--- config.mk ---
export PLATFORM = asap7
export DESIGN_NAME = seg7_bcd_reader
export DESIGN_NICKNAME = d
export VERILOG_FILES = /design/src/rtl/seg7_bcd_reader.sv
export SDC_FILE = /design/constraint.sdc
export NUM_CORES = 1
export LEC_CHECK = 0
export ABC_AREA = 1
export BUFFER_PORTS_ARGS = -buffer_cell BUFx2_ASAP7_75t_R
export CAP_MARGIN = 20
export CORE_MARGIN = 3
export CORE_UTILIZATION = 60
export CORNER = WC
export CTS_BUF_LIST = BUFx16f_ASAP7_75t_R
export DETAILED_ROUTE_END_ITERATION = 16
export PLACE_DENSITY = 0.8
export SLEW_MARGIN = 20
export SYNTH_ARGS = -nofsm -noshare
export SYNTH_HDL_FRONTEND = slang
export SYNTH_SLANG_ARGS = --single-unit
export TNS_END_PERCENT = 50
--- constraint.sdc ---
# times in ps, capacitances in fF
create_clock -name clk -period 780 [get_ports clk]
set_input_delay 39 -clock clk [delete_from_list [all_inputs] [get_ports clk]]
set_output_delay 39 -clock clk [all_outputs]
set_load 2 [all_outputs]
--- src/rtl/seg7_bcd_reader.sv ---
// Debounces an active-low 7-segment input and reports each newly settled digit over a valid/ready handshake.
// Define SEG7_BCD_ERR_EN to also report undecodable stable patterns (err = 1, bcd = 4'hF).
module seg7_bcd_reader #(
  parameter int STABLE_CYCLES = 4
) (
  input  logic       clk,
  input  logic       rst,
  input  logic [6:0] seg_n,
  output logic [3:0] bcd,
  output logic       out_valid,
  input  logic       out_ready,
  output logic       err
);

  typedef enum logic [1:0] {IDLE, SETTLE, PRESENT} state_t;

  localparam logic [7:0] STABLE_W = 8'(STABLE_CYCLES);
  localparam logic [6:0] BLANK    = 7'h7F;

  state_t      r_state;
  state_t      w_state_nxt;
  logic [6:0]  r_seg_q;
  logic [6:0]  r_last_pat;
  logic [7:0]  r_run_cnt;
  logic [7:0]  w_run_nxt;
  logic [3:0]  r_bcd;
  logic [4:0]  w_dec;
  logic        w_stable;
  logic        w_blank;
  logic        w_new;
  logic        w_reportable;
  logic        w_load;
  logic        w_blank_clr;

  // {is_digit, digit} for a registered active-low pattern
  function automatic logic [4:0] decode(input logic [6:0] s);
    case (s)
      7'b0000001: return {1'b1, 4'd0};
      7'b1001111: return {1'b1, 4'd1};
      7'b0010010: return {1'b1, 4'd2};
      7'b0000110: return {1'b1, 4'd3};
      7'b1001100: return {1'b1, 4'd4};
      7'b0100100: return {1'b1, 4'd5};
      7'b0100000: return {1'b1, 4'd6};
      7'b0001111: return {1'b1, 4'd7};
      7'b0000000: return {1'b1, 4'd8};
      7'b0000100: return {1'b1, 4'd9};
      default:    return 5'b0_0000;
    endcase
  endfunction

  always_comb begin
    if (seg_n != r_seg_q)
      w_run_nxt = 8'd1;
    else if (r_run_cnt >= STABLE_W)
      w_run_nxt = STABLE_W;
    else
      w_run_nxt = r_run_cnt + 8'd1;
  end

  // Stability is judged on the edge where the count reaches its limit
  assign w_stable = (seg_n == r_seg_q) && (w_run_nxt == STABLE_W);
  assign w_blank  = (r_seg_q == BLANK);
  assign w_new    = (r_seg_q != r_last_pat);
  assign w_dec    = decode(r_seg_q);

`ifdef SEG7_BCD_ERR_EN
  assign w_reportable = w_new && !w_blank;
`else
  assign w_reportable = w_new && !w_blank && w_dec[4];
`endif

  always_ff @(posedge clk) begin
    if (rst) begin
      r_seg_q   <= BLANK;
      r_run_cnt <= 8'd0;
      r_state   <= IDLE;
    end else begin
      r_seg_q   <= seg_n;
      r_run_cnt <= w_run_nxt;
      r_state   <= w_state_nxt;
    end
  end

  always_comb begin
    w_state_nxt = r_state;
    case (r_state)
      IDLE: begin
        if (w_stable && w_reportable)
          w_state_nxt = PRESENT;
        else if (w_new && !(w_stable && w_blank))
          w_state_nxt = SETTLE;
      end
      SETTLE: begin
        if (!w_new)
          w_state_nxt = IDLE;
        else if (w_stable && w_reportable)
          w_state_nxt = PRESENT;
        else if (w_stable && w_blank)
          w_state_nxt = IDLE;
      end
      PRESENT: begin
        if (out_ready)
          w_state_nxt = IDLE;
      end
      default: w_state_nxt = IDLE;
    endcase
  end

  // Report data is captured only on entry to PRESENT, so it holds while the consumer stalls
  always_comb begin
    out_valid   = (r_state == PRESENT);
    w_load      = (r_state != PRESENT) && w_stable && w_reportable;
    w_blank_clr = (r_state != PRESENT) && w_stable && w_blank && w_new;
  end

`ifdef SEG7_BCD_ERR_EN
  logic r_err;

  always_ff @(posedge clk) begin
    if (rst) begin
      r_bcd      <= 4'd0;
      r_err      <= 1'b0;
      r_last_pat <= BLANK;
    end else if (w_load) begin
      r_bcd      <= w_dec[4] ? w_dec[3:0] : 4'hF;
      r_err      <= !w_dec[4];
      r_last_pat <= r_seg_q;
    end else if (w_blank_clr) begin
      r_last_pat <= BLANK;
    end
  end

  assign err = r_err;
`else
  always_ff @(posedge clk) begin
    if (rst) begin
      r_bcd      <= 4'd0;
      r_last_pat <= BLANK;
    end else if (w_load) begin
      r_bcd      <= w_dec[3:0];
      r_last_pat <= r_seg_q;
    end else if (w_blank_clr) begin
      r_last_pat <= BLANK;
    end
  end

  assign err = 1'b0;
`endif

  assign bcd = r_bcd;

endmodule

# [Yosys cells after proc, flatten, opt, wreduce, memory -nomap -nowiden]
# Cells that the tools add are included.
[op_classes] eq_ne=20 reduce_logical=16 magnitude_cmp=1 add_sub_neg=1 mux=12
[ops] cell="$pmux W5 S10" count=1
[ops] cell="$eq A7 B7 Y1 const B" count=3
[ops] cell="$mux W8" count=2
[ops] cell="$eq A7 B3 Y1 const B" count=2
[ops] cell="$eq A7 B6 Y1 const B" count=2
[ops] cell="$mux W7" count=2
[ops] cell="$ne A7 B7 Y1" count=2
[ops] cell="$mux W2" count=6
[ops] cell="$logic_and A1 B1 Y1" count=10
[ops] cell="$add A8 B1 Y8 const B" count=1
[ops] cell="$eq A8 B3 Y1 const B" count=1
[ops] cell="$ge A8 B3 Y1 const B" count=1
[ops] cell="$eq A7 B1 Y1 const B" count=1
[ops] cell="$eq A7 B4 Y1 const B" count=1
[ops] cell="$eq A7 B5 Y1 const B" count=1
[ops] cell="$eq A7 B7 Y1" count=1
[ops] cell="$logic_not A7 Y1" count=1
[ops] cell="$pmux W2 S3" count=1
[ops] cell="$ne A4 B4 Y1 const B" count=1
[ops] cell="$ne A3 B3 Y1 const B" count=1
[ops] cell="$reduce_and A3 Y1" count=1
[ops] cell="$eq A2 B1 Y1 const B" count=1
[ops] cell="$eq A2 B2 Y1 const B" count=1
[ops] cell="$logic_not A1 Y1" count=2
[ops] cell="other kinds (4)" count=4
[word_totals] regBits=28 output_inout_bits=6 input_bits=10

# [Longest topological paths before layout]
# Gate-level depths: netlist (run 1).
[depth] word_depth=11 depth_mapped=12 ltp_nobuf=11

# [Worst setup path after synthesis (run 1)]
# No wires, ideal clock.
[synth_path] path_type="register to register" from="register r_seg_q[5]" to="register r_last_pat[0]" arrival_ps=409.6 path_slack_ps=340.4 path_stages_with_launch=11 n_path_buf=0 required_ps=750.0 period_less_slack_ps=439.6 path_cell_list="DFFHQNx1 > INVx3 > AND3x1 > NAND2x1 > NAND2x2 > NOR2x2 > NAND2x2 > NAND2x2 > OAI21x1 > NOR2x1 > OAI21x1"
[synth_between] elab_chain_cells=8
[synth_rtl] item="start: declaration" line_no="22" rtl="logic [6:0] r_seg_q;"
[synth_rtl] item="start signal: assignment" line_no="79" rtl="r_seg_q <= seg_n;"
[synth_rtl] item="$ne A7 B7 Y1" line_no="53" rtl="if (seg_n != r_seg_q)"
[synth_rtl] item="$mux W8" line_no="53"
[synth_rtl] item="$eq A8 B3 Y1" line_no="62" rtl="assign w_stable = (seg_n == r_seg_q) && (w_run_nxt == STABLE_W);"
[synth_rtl] item="$logic_and A1 B1 Y1" line_no="62"
[synth_rtl] item="$logic_and A1 B1 Y1" line_no="113, 114"
[synth_rtl] item="$logic_and A1 B1 Y1 (2 in series)" line_no="114" rtl="w_blank_clr = (r_state != PRESENT) && w_stable && w_blank && w_new;"
[synth_rtl] item="$reduce_bool A2 Y1 (no line)"
[synth_rtl] item="end signal: assignment" line_no="142" rtl="r_last_pat <= r_seg_q;"
[synth_rtl] item="end: declaration" line_no="23" rtl="logic [6:0] r_last_pat;"
# Several ways; a longest one is shown, not always the timed one.
# A chain may end at the register's enable or synchronous reset.

# [Worst setup path after layout (run 1)]
[layout_path] from="register r_seg_q[3]" to="register r_last_pat[5]"
# Same word-level chain as after synthesis.

==> flow_metrics.env, run 1 <==
export IMPL_area_delta_synth_final_pct=8.830
export IMPL_min_period_over_period=0.6655
export IMPL_power_density_mw_per_mm2=2724
export IMPL_final_cells=235
export IMPL_via_per_inst=5.528
export IMPL_hold_violations=0
export IMPL_setup_violations_final=0
export IMPL_hold_depth=2
export IMPL_timing_setup_tns_ps=0
export IMPL_min_to="r_seg_q[2]"
export IMPL_drt_wl_total_um=365
export IMPL_p_int_mw=0.05312
export IMPL_critPathCaptureType="flop"
export IMPL_hold_buffers=0
export IMPL_cts_buffers_inserted=3
export IMPL_dpl_hpwl_um=307.2
export IMPL_drtIter0Drc=13
export IMPL_nNetsFinal=202
export IMPL_cp_arrival_ps=548
export IMPL_drcViolationCount=0
export IMPL_clockBufferDepth=2
export IMPL_placed_area_um2=24.33
export IMPL_fin_skew_ps=2.219
export IMPL_die_y_um=12.23
export IMPL_cts_resized=0
export IMPL_initial_core_util=0.6367
export IMPL_finalCriticalPeriod_ps=519.1
export IMPL_firstDrtPassIters=3
export IMPL_grt_pass1_vias=1364
export IMPL_fin_area_um2=25.34
export IMPL_yosysWarningCount=1
export IMPL_yosys_register_bits=23
export IMPL_dp_cells=231
export IMPL_ys_seq_area_frac=0.2880
export IMPL_yosys_most_used_dff="DFFHQNx1"
export IMPL_p_seq_frac=0.427
export IMPL_cp_startpoint="r_seg_q[3]"
export IMPL_critical_path_class="flop to flop"
export IMPL_synthArstFlopShare=0
export IMPL_p_comb_frac=0.124
export IMPL_grt_max_degree=16
export IMPL_clk_pin_slew_worst_paths_ps=16
export IMPL_overflow=0
export IMPL_switching_share=0.2260
export IMPL_total_power_mw=0.06903
export IMPL_hp_class="input pin to flop"
export IMPL_die_w_um=12.23
export IMPL_nFillCells=197
export IMPL_antenna_left=0
export IMPL_syn_area_per_cell_um2=0.1279
export IMPL_start_kind="flop"
export IMPL_synth_top_area_cell="DFFHQNx1"
export IMPL_cts_root_buf="BUFx16f"
export IMPL_status="finished, final reports clean"
export IMPL_h_tree_depth=1
export IMPL_synthCells=182
export IMPL_synth_area_leaders="DFFHQNx1 (29%), NOR2x1 (11%), NAND2x2 (5.6%)"
export IMPL_p_clk_frac=0.448
export IMPL_synthDistinctLibCells=31
export IMPL_grt_pass1_wl_um=608
export IMPL_layout_setup_ws_ps=260.9
export IMPL_core_um2=36.57
export IMPL_seq_area_um2=6.707
export IMPL_multi_input_area_um2=13.88
export IMPL_syn_area_um2=23.28
export IMPL_ir_drop_v=0.001144
export IMPL_cts_tree="built"
export IMPL_worst_pin_slew_ps=195.5
export IMPL_place_congestion=0.4762
export IMPL_yosysMostFrequentCell="NOR2x1"
export IMPL_r2r_end="r_last_pat[5]"
export IMPL_worstReg2RegStart="r_seg_q[3]"
export IMPL_die_area_um2=149.5
export IMPL_core_rowCount=22
export IMPL_maxSlewHeadroom=0.3891
export IMPL_post_place_ws_ps=257.9
export IMPL_clock_sinks=23
export IMPL_track_usage=0.03126
export IMPL_p_sw_mw=0.01560
export IMPL_clkLatencyLatePin_ps=51
export IMPL_crit_fanout=12
export IMPL_postCtsSetupRepairBufs=0
export IMPL_wl_m4_um=38
export IMPL_maxCapViolCount=0
export IMPL_drive_above_1_share=0.3665
export IMPL_num_io_pins=16
export IMPL_reg2reg_depth=8
export IMPL_wl_m3_um=185
export IMPL_wl_m2_um=136
export IMPL_rsz0062_at_grt="false"
export IMPL_hold_path_startpoint="seg_n[2]"
export IMPL_drv_slew=0
export IMPL_required_ps=808
export IMPL_vias=1299
export IMPL_synth_top_cells_by_count="NOR2x1 (30), DFFHQNx1 (23), INVx1 (22)"
export IMPL_synth_top_area_frac=0.2880
export IMPL_wl_per_cell_um=1.553
export IMPL_syn_nets=192
export IMPL_diodes=0
export IMPL_portBuffers=14
export IMPL_leakage_nw=315.9
export IMPL_max_freq_mhz=1926
export IMPL_reg2reg_slack_ps=261
-- sequential cells by signal (all words and copies together), names as in the netlist --
name and count:
r_run_cnt 3, r_seg_q 7, bcd 4, r_last_pat 7, r_state 2
-- critical path, stage by stage (launching register included) --
cell	delay (ps)
DFFHQNx1	137
XOR2x2	65
NAND2x1	26
NOR2x2	26
NAND3x2	31
NOR2x2	31
NAND3x1	98
NOR2x1	50
OAI21x1	26
-- layer usage --
metal,GRT usage,vias up,part of all wire
M6,0,0,0
M2,0.06133,689,0.37
M5,0.008108,0,0.011
M4,0.01780,6,0.10
M1,-,564,-
M3,0.06401,40,0.51
M7,0,-,0
-- power by group through the flow --
stage	Clock [mW]	Combinational [mW]	Sequential [mW]
after global routing	0.0321	0.00897	0.0295
after global placement	0	0.00845	0.0301
final	0.0310	0.00858	0.0295
after detailed placement	0	0.00857	0.0302
after CTS	0.0312	0.00860	0.0295
after floorplan	0	0.00895	0.0294
-- how the worst max path moves through the flow --
stage                               end  slack (ps)  cells after the start
after floorplan           r_last_pat[0]         340                     10
after global placement    r_last_pat[6]         268                      8
after detailed placement  r_last_pat[5]         258                      8
after CTS                 r_last_pat[5]         259                      8
after global routing      r_last_pat[5]         232                      8
final                     r_last_pat[5]         261                      8
-- metrics by stage --
step | hold slack [ps] | util
final | 29.42 | 0.6930
after CTS | 29.13 | 0.6930
after global routing | 27.46 | 0.6930
after detailed placement | 79.42 | 0.6655
after floorplan | 55.98 | -
after global placement | 78.78 | 0.6655
-- cell families after synthesis --
kind of cell,count (synthesis),synth area share
XOR/XNOR,14,0.09643
other,1,0.001879
AO/OA/AOI/OAI,22,0.1058
flip-flops,23,0.2880
AND/OR/NAND/NOR,84,0.3939
buffers and inverters,38,0.1140
-- cell type report --
type                       count  area share
clock inverter                 1    0.001726
multi-input combinational    120      0.5478
tie                            1    0.001726
clock buffer                   3     0.03797
tap                           44     0.05063
timing repair buffer          14     0.04028
sequential                    23      0.2647
inverter                      29     0.05524
-- layout by cell type (no fill, tap or decap) --
master and instances:
AOI22x1 1, BUFx2 14, OA21x2 1, INVx1 23
NOR2x1 30, NAND3x2 1, NOR3x1 3, INVx2 5
NAND2x2 9, DFFHQNx1 23, OR2x2 7, TIELOx1 1
AND3x4 1, XOR2x2 8, AND4x1 1, AND2x2 5
XNOR2x2 6, AND2x6 1, AND3x1 5, AO32x1 1
AND2x4 2, AOI21x1 4, OAI21x1 11, AO21x1 4
NAND2x1 10, AND3x2 1, BUFx16f 3, NAND3x1 4
NOR2x2 4, INVx3 2
No activity file was read; power rests on OpenSTA's default activity.
==> inputs of run 2 (changes only) <==
- CORE_UTILIZATION: 60 -> 59
- PLACE_DENSITY: 0.8 -> 0.79
- clock period: 780 -> 515 ps (I/O delays scaled with it)
==> flow_metrics.env, run 2 (same netlist as run 1, synthesis figures left out) <==
export IMPL_layout_setup_ws_ps=49.69
export IMPL_crit_chain="XNOR2x2 -> NOR3x1 -> NAND3x2 -> BUFx2 -> INVx1 -> NAND3x1 -> OAI21x1 -> BUFx6f -> NOR2x1 -> OAI21x1"
export IMPL_drive_above_1_share=0.3846
export IMPL_grt_max_degree=16
export IMPL_multi_input_area_um2=14.01
export IMPL_path_common_cell="OAI21x1"
export IMPL_start_kind="flop"
export IMPL_max_freq_mhz=2149
export IMPL_initial_core_util=0.6312
export IMPL_final_common_cell="NOR2x1"
export IMPL_maxCapViolCount=0
export IMPL_wl_m3_um=169
export IMPL_portBuffers=14
export IMPL_track_usage=0.03176
export IMPL_die_w_um=12.28
export IMPL_grt_pass1_wl_um=615
export IMPL_critical_path_class="flop to flop"
export IMPL_min_period_over_period=0.9035
export IMPL_post_place_ws_ps=5.238
export IMPL_antenna_left=0
export IMPL_cpMaxStageDelayCell="DFFHQNx1"
export IMPL_worst_pin_slew_ps=136.2
export IMPL_hold_violations=0
export IMPL_reg2reg_depth=10
export IMPL_hold_path_startpoint="seg_n[5]"
export IMPL_rsz0062_at_grt="false"
export IMPL_core_rowCount=22
export IMPL_clockBufferDepth=2
export IMPL_cts_root_buf="BUFx16f"
export IMPL_leakage_nw=328.3
export IMPL_cp_slowest_stage_delay_ps=130
export IMPL_crit_fanout=7
export IMPL_num_io_pins=16
export IMPL_reg2reg_slack_ps=50
export IMPL_die_area_um2=150.8
export IMPL_diodes=0
export IMPL_drtIter0Drc=9
export IMPL_status="finished, final reports clean"
export IMPL_grt_pass1_vias=1312
export IMPL_overflow=0
export IMPL_die_y_um=12.28
export IMPL_setup_violations_final=0
export IMPL_min_to="r_seg_q[5]"
export IMPL_firstDrtPassIters=2
export IMPL_drt_wl_total_um=367
export IMPL_r2r_end="r_last_pat[0]"
export IMPL_fin_skew_ps=2.229
export IMPL_vias=1324
export IMPL_cp_arrival_ps=495
export IMPL_nNetsFinal=206
export IMPL_hold_depth=2
export IMPL_required_ps=545
export IMPL_worstReg2RegStart="r_seg_q[2]"
export IMPL_via_per_inst=5.540
export IMPL_place_congestion=0.4740
export IMPL_hp_class="input pin to flop"
export IMPL_timing_setup_tns_ps=0
export IMPL_wl_m4_um=43
export IMPL_mostFrequentLayoutCells="NOR2x1 (30), INVx1 (23), DFFHQNx1 (23)"
export IMPL_cts_buffers_inserted=3
export IMPL_nFillCells=198
export IMPL_area_delta_synth_final_pct=11.02
export IMPL_drcViolationCount=0
export IMPL_maxSlewHeadroom=0.5745
export IMPL_drv_slew=0
export IMPL_wl_m2_um=142
export IMPL_power_density_mw_per_mm2=4042
export IMPL_h_tree_depth=1
export IMPL_cts_tree="built"
export IMPL_critPathCaptureType="flop"
export IMPL_clk_pin_slew_worst_paths_ps=16
export IMPL_wl_per_cell_um=1.536
export IMPL_finalCriticalPeriod_ps=465.3
export IMPL_clock_sinks=23
export IMPL_clkLatencyLatePin_ps=51
export IMPL_seq_area_um2=6.707
export IMPL_core_um2=36.89
export IMPL_ir_drop_v=0.002240
export IMPL_dpl_hpwl_um=305.1
## run 2: changes by cell type in the layout (fill, tap and decap cells not counted), sizes merged
cell  before  now
BUF       17   21
## run 2: where the power goes
part	internal (mW)	switching, mW
Combinational	0.00619	0.00683
Sequential	0.0425	0.00174
Clock	0.0318	0.0150
Total	0.0805	0.0236
## run 2: metrics by stage
step	instances	power [mW]	instance area (µm²)	hold slack (ps)	util
final	239	0.1045	25.85	16.26	0.7008
after global routing	239	0.1071	25.85	14.98	0.7008
after CTS	239	0.1049	25.72	15.83	0.6972
after detailed placement	235	0.05859	24.71	72.15	0.6700
after global placement	235	0.05843	24.71	71.55	0.6700
after floorplan	182	0.05799	23.28	42.73	-
## run 2: repair_timing
action                                  in CTS  in global routing
gates resized for setup                      0                  1
endpoints found under the setup margin       0                  8
setup buffers                                0                  0
hold buffers                                 0                  0
## run 2: worst max path at each step
| stage | start | end | slack, ps | cells after the start |
|---|---|---|---|---|
| 3_5_place_dp | r_seg_q[2] | r_last_pat[4] | 5 | 9 |
| 4_1_cts | r_seg_q[2] | r_last_pat[6] | 6 | 9 |
| 3_3_place_gp | r_seg_q[2] | r_last_pat[0] | 18 | 9 |
| 6_report | r_seg_q[2] | r_last_pat[0] | 50 | 10 |
| 2_1_floorplan | r_seg_q[5] | r_last_pat[0] | 75 | 10 |
| 5_1_grt | r_seg_q[2] | r_last_pat[1] | 29 | 10 |
## run 2: layout make-up
cell class | count | share of cell area
multi-input cells | 120 | 0.5420
flip-flops and latches | 23 | 0.2594
repair buffers | 18 | 0.05415
inverters | 29 | 0.05415
well taps | 44 | 0.04963
clock buffers | 3 | 0.03723
clock inverters | 1 | 0.001692
tie cells | 1 | 0.001692
## run 2: layer usage
metal  global-route usage  part of all wire
M7                      0                 0
M6                      0                 0
M5                0.01210             0.030
M4                0.01850              0.12
M3                0.05774              0.46
M2                0.06715              0.39
## run 2: worst max-delay path, delay by kind of cell, from the launching register on
family | cells | cell delay [ps]
buf+inv | 3 | 96
compound gates | 2 | 35
flops | 1 | 130
xor+xnor | 1 | 80
simple gates | 4 | 100
==> inputs of run 3 (changes only) <==
- ABC_AREA: 1 -> default
- CORE_UTILIZATION: 59 -> 58
- GPL_ROUTABILITY_DRIVEN: default -> 0
- PLACE_DENSITY: 0.79 -> 0.78
==> flow_metrics.env, run 3 <==
export IMPL_status="finished, final reports clean"
export IMPL_synth_area_leaders="DFFHQNx1 (34%), XOR2x2 (12%), AND4x1 (6.6%)"
export IMPL_crit_chain="XOR2x1 -> OR4x1 -> OR4x1 -> AND4x2 -> NAND2x1 -> BUFx2 -> AOI21x1"
export IMPL_setup_violations_final=0
export IMPL_cts_resized=0
export IMPL_postCtsSetupRepairBufs=0
export IMPL_syn_area_per_cell_um2=0.1306
export IMPL_nNetsFinal=177
export IMPL_ir_drop_v=0.003342
export IMPL_grt_pass1_vias=1303
export IMPL_core_rowCount=20
export IMPL_grt_max_degree=16
export IMPL_maxSlewHeadroom=0.5137
export IMPL_portBuffers=14
export IMPL_cpMaxStageDelayCell="DFFHQNx1"
export IMPL_num_io_pins=16
export IMPL_vias=1293
export IMPL_max_freq_mhz=2047
export IMPL_cp_arrival_ps=531
export IMPL_die_w_um=11.87
export IMPL_yosysWarningCount=1
export IMPL_drcViolationCount=0
export IMPL_syn_area_um2=19.99
export IMPL_hold_buffers=0
export IMPL_via_per_inst=6.277
export IMPL_critical_path_class="flop to flop"
export IMPL_mostFrequentLayoutCells="DFFHQNx1 (23), INVx1 (22), BUFx2 (20)"
export IMPL_grt_pass1_wl_um=588
export IMPL_worst_path_buf_inv=1
export IMPL_synthArstFlopShare=0
export IMPL_worst_pin_slew_ps=155.6
export IMPL_initial_core_util=0.6347
export IMPL_fin_util=0.7046
export IMPL_diodes=0
export IMPL_clock_sinks=23
export IMPL_drv_slew=0
export IMPL_synthDistinctLibCells=26
export IMPL_rsz0062_at_grt="false"
export IMPL_min_period_over_period=0.9484
export IMPL_syn_nets=163
export IMPL_yosys_register_bits=23
export IMPL_synthCells=153
export IMPL_required_ps=558
export IMPL_cts_buffers_inserted=3
export IMPL_critPathCaptureType="flop"
export IMPL_finalCriticalPeriod_ps=488.4
export IMPL_die_area_um2=140.9
export IMPL_clockBufferDepth=2
export IMPL_area_delta_synth_final_pct=11.02
export IMPL_maxCapViolCount=0
export IMPL_yosysMostFrequentCell="DFFHQNx1"
export IMPL_leakage_nw=279.5
export IMPL_final_common_cell="DFFHQNx1"
export IMPL_drtIter0Drc=12
export IMPL_fin_skew_ps=2.599
export IMPL_clk_pin_slew_worst_paths_ps=16
export IMPL_power_density_mw_per_mm2=4577
export IMPL_path_common_cell="OR4x1"
export IMPL_synth_top_area_frac=0.3355
export IMPL_track_usage=0.03211
export IMPL_cts_tree="built"
export IMPL_antenna_left=0
export IMPL_hp_class="input pin to flop"
export IMPL_hold_violations=0
export IMPL_yosys_most_used_dff="DFFHQNx1"
export IMPL_core_um2=31.49
export IMPL_ys_seq_area_frac=0.3355
export IMPL_start_kind="flop"
export IMPL_drive_above_1_share=0.3976
export IMPL_cts_root_buf="BUFx16f"
export IMPL_path_delay_family="simple AND/OR/NAND/NOR gates"
export IMPL_firstDrtPassIters=2
export IMPL_overflow=0
export IMPL_drt_wl_total_um=355
export IMPL_h_tree_depth=1
export IMPL_clkLatencyLatePin_ps=51
export IMPL_synth_top_cells_by_count="DFFHQNx1 (23), INVx1 (21), NOR2x1 (15), XOR2x2 (15), AND4x1 (13)"
export IMPL_dpl_hpwl_um=281.2
export IMPL_cp_slowest_stage_delay_ps=115
export IMPL_timing_setup_tns_ps=0
export IMPL_synth_top_area_cell="DFFHQNx1"
export IMPL_crit_fanout=8
export IMPL_wl_per_cell_um=1.723
export IMPL_die_y_um=11.87
export IMPL_nFillCells=170
[run 3: cell types whose count changed in the layout (fill, tap and decap cells not counted), moves of 7 or more]
cell     delta
OAI21x1     -9
NAND2x2     -9
AND4x1     +12
NAND2x1     -7
XOR2x2      +7
NOR2x1     -15
[run 3: worst paths after layout]
check                  end        from  depth (start not counted)  slack, ps
min             r_seg_q[3]    seg_n[3]                          2         16
max          r_last_pat[5]  r_seg_q[1]                          7         27
min reg2reg     r_state[0]  r_state[1]                          1         93
max reg2reg  r_last_pat[5]  r_seg_q[1]                          7         27
[run 3: final cells by class]
class	count	area, µm²	area share
multi-input cells	97	10.89	0.4908
flip-flops and latches	23	6.707	0.3022
repair buffers	20	1.458	0.06570
well taps	40	1.166	0.05256
clock buffers	3	0.9623	0.04336
inverters	21	0.9185	0.04139
clock inverters	1	0.04374	0.001971
tie cells	1	0.04374	0.001971
[run 3: where the power goes]
group          switching (mW)  internal, mW
registers             0.00139        0.0425
logic                 0.00497       0.00567
clock network          0.0149        0.0318
[run 3: metal layers]
metal / up-vias / share of wire / global-route usage / routed length [µm]
M7: - / 0 / 0 / 0
M6: 0 / 0 / 0 / 0
M5: 0 / 0.034 / 0.01201 / 12
M4: 11 / 0.12 / 0.01934 / 41
M3: 68 / 0.50 / 0.06658 / 178
M2: 679 / 0.35 / 0.05849 / 123
M1: 535 / - / - / -
[run 3: logic make-up after synthesis]
kind of cell	after synthesis	share of synthesized area
compound gates	24	0.1393
simple gates	57	0.2764
buf+inv	32	0.1174
flops	23	0.3355
other cells	1	0.002188
xor+xnor	16	0.1291
[run 3: metrics by stage]
| step | std cells | instance area (µm²) | power (mW) | hold slack, ps | setup WS [ps] |
|---|---|---|---|---|---|
| CTS | 206 | 22.19 | 0.1018 | 16.41 | 28.80 |
| floorplan | 153 | 19.99 | 0.05466 | 42.31 | 72.40 |
| global route | 206 | 22.19 | 0.1039 | 16.36 | 11.75 |
| finish | 206 | 22.19 | 0.1016 | 16.19 | 26.59 |
| global placement | 202 | 21.18 | 0.05554 | 71.81 | 37.21 |
| detailed placement | 202 | 21.18 | 0.05568 | 72.63 | 31.96 |
